$ cat src/rtl/display_pkg.sv
// rtl/display_pkg.sv - shared display constants and sprite record type
package display_pkg;

   localparam int TOTAL_WIDTH  = 1024;
   localparam int TOTAL_HEIGHT = 768;
   localparam int COLOR_W      = 24;

   typedef struct packed {
      logic [10:0]        x;
      logic [9:0]         y;
      logic [7:0]         w;
      logic [7:0]         h;
      logic [COLOR_W-1:0] color;
      logic               en;
   } sprite_t;

endpackage

$ cat src/rtl/sprite_compositor_if.sv
// rtl/sprite_compositor_if.sv - sprite-update handshake bundle
interface sprite_compositor_if #(
   parameter int NUM_SPRITES = 4
);
   localparam int IDX_W = (NUM_SPRITES > 1) ? $clog2(NUM_SPRITES) : 1;

   logic             upd_valid;
   logic             upd_ready;
   logic [IDX_W-1:0] upd_idx;
   logic [10:0]      upd_x;
   logic [9:0]       upd_y;
   logic [7:0]       upd_w;
   logic [7:0]       upd_h;
   logic [23:0]      upd_color;
   logic             upd_en;

   modport master (
      output upd_valid, upd_idx, upd_x, upd_y, upd_w, upd_h, upd_color, upd_en,
      input  upd_ready
   );

   modport slave (
      input  upd_valid, upd_idx, upd_x, upd_y, upd_w, upd_h, upd_color, upd_en,
      output upd_ready
   );
endinterface

$ cat src/rtl/sprite_compositor_hit.sv
// rtl/sprite_compositor_hit.sv - rectangle hit test for one sprite channel
module sprite_hit (
   input  logic [10:0] hcount,
   input  logic [9:0]  vcount,
   input  logic [10:0] x,
   input  logic [9:0]  y,
   input  logic [7:0]  w,
   input  logic [7:0]  h,
   input  logic        en,
   output logic        hit
);
   // End coordinates carry one extra bit so a sprite hanging off the right
   // or bottom edge is clipped instead of wrapping to column/row 0.
   logic [11:0] x_end;
   logic [10:0] y_end;

   assign x_end = {1'b0, x} + {4'b0, w};
   assign y_end = {1'b0, y} + {3'b0, h};

   // A zero width/height gives an empty range, so it never hits.
   assign hit = en
              && (hcount >= x) && ({1'b0, hcount} < x_end)
              && (vcount >= y) && ({1'b0, vcount} < y_end);
endmodule

$ cat src/rtl/sprite_compositor.sv
// rtl/sprite_compositor.sv - double-buffered sprite overlay, 2-cycle pixel pipe; option SPRITE_COMPOSITOR_ALPHA_BLEND_EN
module sprite_compositor
   import display_pkg::*;
#(
   parameter int                 NUM_SPRITES = 4,
   parameter int                 ALPHA_M     = 1,
   parameter int                 ALPHA_LOG2  = 2,
   parameter logic [COLOR_W-1:0] BG_COLOR    = 24'h00_00_00
)(
   input  logic               vclock,
   input  logic               reset_n,
   input  logic [10:0]        hcount,
   input  logic [9:0]         vcount,
   input  logic               hsync,
   input  logic               vsync,
   input  logic               blank,
   sprite_compositor_if.slave upd,
   output logic               phsync,
   output logic               pvsync,
   output logic               pblank,
   output logic [COLOR_W-1:0] pixel,
   output logic               frame_commit
);
   localparam int IDX_W = (NUM_SPRITES > 1) ? $clog2(NUM_SPRITES) : 1;

   if (NUM_SPRITES < 1 || NUM_SPRITES > 8 || ALPHA_M < 0 || ALPHA_M >= (1 << ALPHA_LOG2)) begin : g_bad_cfg
      $error("sprite_compositor: illegal NUM_SPRITES/ALPHA_M/ALPHA_LOG2");
   end

   sprite_t shadow_q [NUM_SPRITES];
   sprite_t active_q [NUM_SPRITES];
   sprite_t upd_rec;
   logic    vs_q, commit_q, rdy_q;
   logic    vs_fall, upd_fire;

   assign vs_fall        = vs_q & ~vsync;
   assign upd.upd_ready  = rdy_q & ~commit_q;
   assign frame_commit   = commit_q;
   assign upd_fire       = upd.upd_valid & upd.upd_ready;
   assign upd_rec        = '{x: upd.upd_x, y: upd.upd_y, w: upd.upd_w, h: upd.upd_h,
                             color: upd.upd_color, en: upd.upd_en};

   // vsync falling-edge detect; the commit cycle follows the detection cycle
   always_ff @(posedge vclock or negedge reset_n) begin
      if (!reset_n) begin
         vs_q     <= 1'b0;
         commit_q <= 1'b0;
         rdy_q    <= 1'b0;
      end else begin
         vs_q     <= vsync;
         commit_q <= vs_fall;
         rdy_q    <= 1'b1;
      end
   end

   // Shadow writes from the update port; shadow-to-active copy in the commit cycle
   always_ff @(posedge vclock or negedge reset_n) begin
      if (!reset_n) begin
         for (int i = 0; i < NUM_SPRITES; i++) begin
            shadow_q[i] <= '0;
            active_q[i] <= '0;
         end
      end else begin
         for (int i = 0; i < NUM_SPRITES; i++) begin
            if (upd_fire && upd.upd_idx == IDX_W'(i)) shadow_q[i] <= upd_rec;
            if (commit_q)                            active_q[i] <= shadow_q[i];
         end
      end
   end

   logic [NUM_SPRITES-1:0] hit_c, hit_q;
   logic [COLOR_W-1:0]     col_q [NUM_SPRITES];
   logic                   blank1_q, hs1_q, vs1_q;

   for (genvar g = 0; g < NUM_SPRITES; g++) begin : g_hit
      sprite_hit u_hit (
         .hcount (hcount),
         .vcount (vcount),
         .x      (active_q[g].x),
         .y      (active_q[g].y),
         .w      (active_q[g].w),
         .h      (active_q[g].h),
         .en     (active_q[g].en),
         .hit    (hit_c[g])
      );
   end

   // Stage 1: hit vector, colours and timing
   always_ff @(posedge vclock or negedge reset_n) begin
      if (!reset_n) begin
         hit_q    <= '0;
         blank1_q <= 1'b1;
         hs1_q    <= 1'b1;
         vs1_q    <= 1'b1;
         for (int i = 0; i < NUM_SPRITES; i++) col_q[i] <= '0;
      end else begin
         hit_q    <= hit_c;
         blank1_q <= blank;
         hs1_q    <= hsync;
         vs1_q    <= vsync;
         for (int i = 0; i < NUM_SPRITES; i++) col_q[i] <= active_q[i].color;
      end
   end

`ifdef SPRITE_COMPOSITOR_ALPHA_BLEND_EN
   localparam int SW = 8 + ALPHA_LOG2 + 1;

   function automatic logic [7:0] blend_ch(input logic [7:0] t, input logic [7:0] s);
      logic [SW-1:0] acc;
      acc = SW'(t) * SW'(ALPHA_M) + SW'(s) * SW'((1 << ALPHA_LOG2) - ALPHA_M);
      return 8'(acc >> ALPHA_LOG2);
   endfunction

   logic [COLOR_W-1:0] sec_c;
   logic               found2;
`endif

   logic [COLOR_W-1:0] top_c, res_c;
   logic               found1;

   // Priority resolve: lowest hitting index is on top
   always_comb begin
      top_c  = BG_COLOR;
      found1 = 1'b0;
`ifdef SPRITE_COMPOSITOR_ALPHA_BLEND_EN
      sec_c  = '0;
      found2 = 1'b0;
`endif
      for (int i = 0; i < NUM_SPRITES; i++) begin
         if (hit_q[i]) begin
            if (!found1) begin
               top_c  = col_q[i];
               found1 = 1'b1;
            end
`ifdef SPRITE_COMPOSITOR_ALPHA_BLEND_EN
            else if (!found2) begin
               sec_c  = col_q[i];
               found2 = 1'b1;
            end
`endif
         end
      end
`ifdef SPRITE_COMPOSITOR_ALPHA_BLEND_EN
      res_c = found2 ? {blend_ch(top_c[23:16], sec_c[23:16]),
                        blend_ch(top_c[15:8],  sec_c[15:8]),
                        blend_ch(top_c[7:0],   sec_c[7:0])} : top_c;
`else
      res_c = top_c;
`endif
   end

   // Stage 2: resolved pixel, forced black while blanking
   always_ff @(posedge vclock or negedge reset_n) begin
      if (!reset_n) begin
         pixel  <= '0;
         phsync <= 1'b1;
         pvsync <= 1'b1;
         pblank <= 1'b1;
      end else begin
         pixel  <= blank1_q ? '0 : res_c;
         phsync <= hs1_q;
         pvsync <= vs1_q;
         pblank <= blank1_q;
      end
   end
endmodule

$ cat src/flat_wrapper.sv
// flat-port wrapper written by rule: the top's interface ports become plain ports
module sprite_compositor_flat import display_pkg::*;
#(
   parameter int                 NUM_SPRITES = 4,
   parameter int                 ALPHA_M     = 1,
   parameter int                 ALPHA_LOG2  = 2,
   parameter logic [COLOR_W-1:0] BG_COLOR    = 24'h00_00_00
)
  (vclock, reset_n, hcount, vcount, hsync, vsync, blank, phsync, pvsync, pblank, pixel, frame_commit, upd_upd_valid, upd_upd_idx, upd_upd_x, upd_upd_y, upd_upd_w, upd_upd_h, upd_upd_color, upd_upd_en, upd_upd_ready);
  sprite_compositor_if #(.NUM_SPRITES(NUM_SPRITES)) upd_i ();
  input  logic vclock;
  input  logic reset_n;
  input  logic [10:0] hcount;
  input  logic [9:0] vcount;
  input  logic hsync;
  input  logic vsync;
  input  logic blank;
  output logic phsync;
  output logic pvsync;
  output logic pblank;
  output logic [COLOR_W-1:0] pixel;
  output logic frame_commit;
  input wire logic [$bits(upd_i.upd_valid)-1:0] upd_upd_valid;
  input wire logic [$bits(upd_i.upd_idx)-1:0] upd_upd_idx;
  input wire logic [$bits(upd_i.upd_x)-1:0] upd_upd_x;
  input wire logic [$bits(upd_i.upd_y)-1:0] upd_upd_y;
  input wire logic [$bits(upd_i.upd_w)-1:0] upd_upd_w;
  input wire logic [$bits(upd_i.upd_h)-1:0] upd_upd_h;
  input wire logic [$bits(upd_i.upd_color)-1:0] upd_upd_color;
  input wire logic [$bits(upd_i.upd_en)-1:0] upd_upd_en;
  output wire logic [$bits(upd_i.upd_ready)-1:0] upd_upd_ready;
  assign upd_i.upd_valid = upd_upd_valid;
  assign upd_i.upd_idx = upd_upd_idx;
  assign upd_i.upd_x = upd_upd_x;
  assign upd_i.upd_y = upd_upd_y;
  assign upd_i.upd_w = upd_upd_w;
  assign upd_i.upd_h = upd_upd_h;
  assign upd_i.upd_color = upd_upd_color;
  assign upd_i.upd_en = upd_upd_en;
  assign upd_upd_ready = upd_i.upd_ready;
  sprite_compositor #(.NUM_SPRITES(NUM_SPRITES), .ALPHA_M(ALPHA_M), .ALPHA_LOG2(ALPHA_LOG2), .BG_COLOR(BG_COLOR)) u_core (.vclock(vclock), .reset_n(reset_n), .hcount(hcount), .vcount(vcount), .hsync(hsync), .vsync(vsync), .blank(blank), .upd(upd_i), .phsync(phsync), .pvsync(pvsync), .pblank(pblank), .pixel(pixel), .frame_commit(frame_commit));
endmodule
$ cat config.mk
export PLATFORM = ihp-sg13g2
export DESIGN_NAME = sprite_compositor_flat
export DESIGN_NICKNAME = d
export VERILOG_FILES = /design/src/rtl/display_pkg.sv /design/src/rtl/sprite_compositor_if.sv /design/src/rtl/sprite_compositor_hit.sv /design/src/rtl/sprite_compositor.sv /design/src/flat_wrapper.sv
export SDC_FILE = /design/constraint.sdc
export NUM_CORES = 1
export LEC_CHECK = 0
export ABC_AREA = 1
export BUFFER_PORTS_ARGS = -buffer_cell sg13g2_buf_2
export CAP_MARGIN = 20
export CORE_MARGIN = 20
export CORE_UTILIZATION = 45
export CTS_CLUSTER_DIAMETER = 100
export DETAILED_ROUTE_END_ITERATION = 7
export PLACE_DENSITY = 0.62
export REMOVE_ABC_BUFFERS = 1
export SYNTH_ARGS = -nofsm -noshare
export SYNTH_HDL_FRONTEND = slang
export SYNTH_SLANG_ARGS = --single-unit
export TNS_END_PERCENT = 100
$ cat constraint.sdc
create_clock -name vclock -period 1.7 [get_ports vclock]
set_clock_uncertainty 0.2 [all_clocks]
set_input_delay 0.17 -clock vclock [delete_from_list [all_inputs] [get_ports vclock]]
set_output_delay 0.17 -clock vclock [all_outputs]
set_load 0.01 [all_outputs]
### Word level (Yosys, flattened, before mapping)

Cells that the tools add are included.
W data, S select, Z words.

* RAM bits: 0
* latch bits: 0
* memory bits (read-only): 0
* word-level logic and storage cells: 127
* input port bits: 91
* memories kept: 0
* register bits: 629
* output and inout port bits: 29

* shift-type cells: 0
* equality and inequality tests: 3
* div/mod/pow operators: 0
* reduce and logical (&&, ||, !) cells: 21
* add/subtract/negate cells: 8
* bitwise gates (word level): 5
* order comparisons: 16
* multiply operators: 0
* multiplexer cells: 11

Operators by type and width (number)
* $mux W24: 8
* $add A11 B8 Y12: 4
* $lt A11 B12 Y1: 4
* $add A10 B8 Y11: 4
* $ge A11 B11 Y1: 4
* $lt A10 B11 Y1: 4
* $ge A10 B10 Y1: 4
* $logic_and A1 B1 Y1: 20
* $eq A2 B2 Y1 const B: 2
* $and A1 B1 Y1: 3
* $mux W1: 3
* $eq A2 B1 Y1 const B: 1
* $logic_not A2 Y1: 1
* $not A1 Y1: 2

### Logic depth before layout (Yosys ltp)

* depth after elaboration: 8
* depth in mapped cells: 22
* depth with buffers taken out: 22

### By module

From an unflattened synthesis, not the netlist that was laid out.

* cells, all modules: 2977
* area total of the unflattened synthesis: 53463.9 um^2

By module, submodules not included
* sprite_compositor: cells an instance 1941, instances 1, sequential area each 30814.0 um^2, area an instance 44871.9 um^2
* sprite_hit: cells an instance 259, instances 4, sequential area each 0.0 um^2, area an instance 2148.0 um^2

### Least setup slack after synthesis

Ideal clock, no wire load.

* path type: register to register
* from: reg u_core.active_q[166] in the netlist's numbering
* to: reg u_core.hit_q[1]
* arrival: 1468 ps
* clock period less this slack: 1787 ps
* setup time: 119 ps
* stages on the path, launching flop included: 18
* path slack: -87 ps
* data required time: 1381 ps
* buffers on the path: 2
* path through: dfrbpq_1 > buf_16 > nor2_2 > o21ai_1 > nand2_2 > nand3_1 > nand3_1 > nand3_1 > nand3_1 > nand3_1 > nand3_1 > buf_4 > xnor2_1 > a21oi_2 > nand2_2 > nand2_2 > nand2_2 > nor2_2

* word-level cells in the longest chain between the ends: 3
* elaborated cells between the ends (all ways): 5
* classes of those cells: add/sub: 1; order compare: 2; reduce/logical: 2

Ends and longest elaborated chain
* from (decl): RTL line sprite_compositor.sv:31 `sprite_t active_q [NUM_SPRITES];`
* from (signal, indexed assignment): RTL line sprite_compositor.sv:66 `if (commit_q) active_q[i] <= shadow_q[i];`
* $add A10 B8 Y11 or $ge A10 B10 Y1 (tied branches): RTL line sprite_compositor_hit.sv:18, sprite_compositor_hit.sv:23
* $lt A10 B11 Y1 or $logic_and A1 B1 Y1 (tied branches): RTL line sprite_compositor_hit.sv:23 `&& (vcount >= y) && ({1'b0, vcount} < y_end);`
* $logic_and A1 B1 Y1 (*): RTL line sprite_compositor_hit.sv:23
* via u_core.g_hit[1].u_hit.hit: RTL line sprite_compositor_hit.sv:10 `output logic hit`
* to (signal assigned): RTL line sprite_compositor.sv:97 `hit_q <= hit_c;`
* to (decl): RTL line sprite_compositor.sv:71 `logic [NUM_SPRITES-1:0] hit_c, hit_q;`

The timed path passes the listed nets; every way through them passes the cells marked *.
A chain may end at the register's enable or synchronous reset.

### Worst setup path after layout

* from: reg u_core.active_q[158] in the netlist's numbering
* to: reg u_core.hit_q[1]

* word-level cells in the longest chain between the ends: 5

Ends and longest elaborated chain
* $add A11 B8 Y12: RTL line sprite_compositor_hit.sv:17 `assign x_end = {1'b0, x} + {4'b0, w};`
* $lt A11 B12 Y1: RTL line sprite_compositor_hit.sv:22 `&& (hcount >= x) && ({1'b0, hcount} < x_end)`
* $logic_and A1 B1 Y1: RTL line sprite_compositor_hit.sv:22
* $logic_and A1 B1 Y1 (2 in a row): RTL line sprite_compositor_hit.sv:23
* via u_core.g_hit[1].u_hit.hit: RTL line sprite_compositor_hit.sv:10

The timed path passes the listed nets, and every way through them passes these cells.

==> flow_summary.ini <==
[clock_network]
cts_buffer_depth = 3
clock-sinks = 629
cts.htree.levels = 4
root_buffer = buf_16
cts_made_buffers = 98
cts.clk_slew.worst_paths_ns = 0.03
cts_tree = done
insertion_delay_ns = 0.35

[critical_path]
slowest_delay_ns = 0.20
path_cells = nor2_2 > o21ai_1 > buf_2 > nand2_2 > nand3_1 > nand3_1 > nand2_2 > nand3_1 > nand3_1 > nand4_1 > buf_2 > and2_1 > o21ai_1 > a21oi_2 > nor2_2
criticalPathCategory = reg2reg
cpMaxStageDelayCell = dfrbpq_1
cp.arrival_ns = 1.96
r2r_cells = 15
cp-start-kind = flop
cp_max_fo = 4
endpoint_kind = flop
crit_top_cell = nand3_1
worstPathRequired_ns = 1.72

[die]
coreArea_um2 = 110000
num_io_pins = 120
dieArea_um2 = 140000
start_util_pct = 45.7
rows = 87
die_h_um = 374
tapCellCount = 0
dieWidth_um = 374

[global_route]
grt_pass1_vias = 21718
grt_pass1_wl_um = 147000
antenna_found_initial = 0
grt_max_degree = 17
grt_util_all_layers_pct = 8.79
grt_overflow_total = 0

[power_and_ir_drop]
peakVddDrop_uv = 13400
powerDensity_nw_per_um2 = 750
p_leak_nw = 3480
clkPwrFrac_pct = 31.3
p_switching_w = 0.00884
swShare_pct = 19.2
sequentialPowerShare_pct = 55.9
combPwrFrac_pct = 12.8
p_int_w = 0.0371

[hold_path]
whs_path_depth = 0
holdCritPathClass = reg2reg

[logic_synthesis]
syn_inst = 2785
ys_seq_elements = 629
ys_types = 33
synth_top_cell_by_area = dfrbpq_1
ys_seq_area_share_pct = 61.4
yosys-top-cells-area = dfrbpq_1 61%, nand2_1 9.5%, o21ai_1 7.1%, mux2_1 6.1%, inv_1 2.5%
postSynthAreaPerCell_um2 = 18.0
synth_area_um2 = 50200
synth_top_area_share_pct = 61.4
synth_ff_type = dfrbpq_1
synth-warning-count = 1

[placed_design]
pre_cts_ws_ns = -0.232
hpwlAfterDp_um = 71500
placed_cells = 3234
io_buffers = 119
gp_congestion = 0.487

[sta]
timing.slew.headroom_pct = 89.0
max_slew.worst_pin.slew_ns = 0.276
period_share_pct = 114
worst_slack_ns = -0.241
finalSetupViolations = 4
hold-worst-slack_ns = 0.000396
fin_crit_ns = 1.94
finalHoldViolCount = 0
drv_slew = 0
rsz0062_at_grt = true
fmax_ghz = 0.515
fanout_violations = 1

[final_layout]
finalNonFillerCells = 3475
nets = 3547
n_antenna_cell = 0
syn2layout_area_growth_pct = 22.2
drive_gt1_share_pct = 12.6

[flow_run]
drv_cap = 0

[detailed_routing]
drt_iter0_drc = 947
metal3_length_um = 43000
drc_errors = 0
vias = 21056
metal4_length_um = 1840
drt-total-wl_um = 94400
via_per_inst = 6.06
ant_nets = 0
dr.pass1.iters = 6
wl_metal2_um = 49600
wl_per_cell_um = 27.2

[status]
status = finished, violations left
violations = fanout limit, setup timing
==> repair_timing <==
action | CTS | global route
endpoints found under the setup margin | 10 | 8
hold buffers | 82 | 0
setup buffers | 19 | 21
pin swaps | 22 | 42
resized for setup | 17 | 21
hold endpoints to repair | 267 | 0
==> worst max-delay path: cells and delay by family (launching register included) <==
family                 cells  cell delay [ns]
AO/OA/AOI/OAI              3             0.29
AND/OR/NAND/NOR           10             0.88
buffers and inverters      2             0.24
flip-flops                 1             0.20
==> cell type report <==
class / count / area [um^2]
clock buffer: 115 / 5220
clock inverter: 4 / 29.0
fill: 5738 / 48400
inverter: 233 / 1290
multi-input combinational: 1767 / 16900
sequential: 629 / 30800
tie: 1 / 7.26
timing repair buffer: 726 / 7050
==> worst paths after layout <==
check / from / end / slack, ns
worst max-delay path: u_core.active_q[158] / u_core.hit_q[1] / -0.24
worst min-delay path: u_core.active_q[11] / u_core.col_q[10] / 0.0004
worst max register to register: u_core.active_q[158] / u_core.hit_q[1] / -0.24
worst min register to register: u_core.active_q[11] / u_core.col_q[10] / 0.0004
max in group asynchronous: reset_n / u_core.active_q[119] / 0.65
min in group asynchronous: reset_n / u_core.shadow_q[94] / 0.14
==> layout by cell type (no fill, tap or decap), drive strengths merged, types with 15 or more instances in the layout <==
cell / n
buf: 759
nand2: 683
dfrbpq: 629
o21ai: 390
inv: 237
mux2: 168
nand3: 106
nor2: 98
a21oi: 89
dlygate4sd3: 82
a22oi: 50
nand2b: 46
nor2b: 38
a221oi: 28
xnor2: 18
xor2: 15
==> flip-flops by register name (all words and copies together) (netlist names) <==
name / flops
u_core.active_q: 248
u_core.blank1_q: 1
u_core.col_q: 96
u_core.frame_commit: 1
u_core.hit_q: 4
u_core.hs1_q: 1
u_core.pblank: 1
u_core.phsync: 1
u_core.pixel: 24
u_core.pvsync: 1
u_core.rdy_q: 1
u_core.shadow_q: 248
u_core.vs1_q: 1
u_core.vs_q: 1
==> cells by family after synthesis <==
group	Yosys count	synth area share, %
AO/OA/AOI/OAI	566	10.8
XOR/XNOR	33	0.955
buffers and inverters	388	5.05
flip-flops	629	61.4
multiplexers	168	6.08
other	1	0.0145
AND/OR/NAND/NOR	1000	15.6
==> power groups by stage <==
| stage | clock network [W] | logic (W) | registers [W] |
|---|---|---|---|
| 3_5_place_dp | 0 | 0.00550 | 0.0258 |
| 3_3_place_gp | 0 | 0.00535 | 0.0258 |
| 2_1_floorplan | 0 | 0.00398 | 0.0255 |
| 6_report | 0.0144 | 0.00589 | 0.0257 |
| 4_1_cts | 0.0145 | 0.00579 | 0.0257 |
| 5_1_grt | 0.0150 | 0.00660 | 0.0260 |
==> layer usage <==
metal,track usage [%],vias up,part of all wire (%)
Metal4,0.0181,4,1.9
Metal1,-,11071,-
Metal5,0,-,0.011
Metal3,14.7,328,46
Metal2,21.0,9653,53
==> metrics by stage <==
stage	util (%)	total power (W)	cell area, um^2	setup TNS [ns]
after CTS	55.7	0.0460	61100	-0.620
after detailed placement	49.5	0.0313	54300	-0.739
after global placement	49.5	0.0311	54300	-0.518
after global routing	55.9	0.0476	61300	-1.44
final	55.9	0.0460	61300	-0.689
after floorplan	-	0.0294	48900	-1987.97
==> Yosys cell counts, drive strengths merged, types with 15 or more instances <==
cell    number
nor2b       38
a221oi      28
nand2b      46
a22oi       50
mux2       168
xnor2       18
xor2        15
dfrbpq     629
nand2      683
inv        233
nor2        98
a21oi       89
nand3      106
o21ai      390
buf        155
Power figures use the tool's default switching activity.
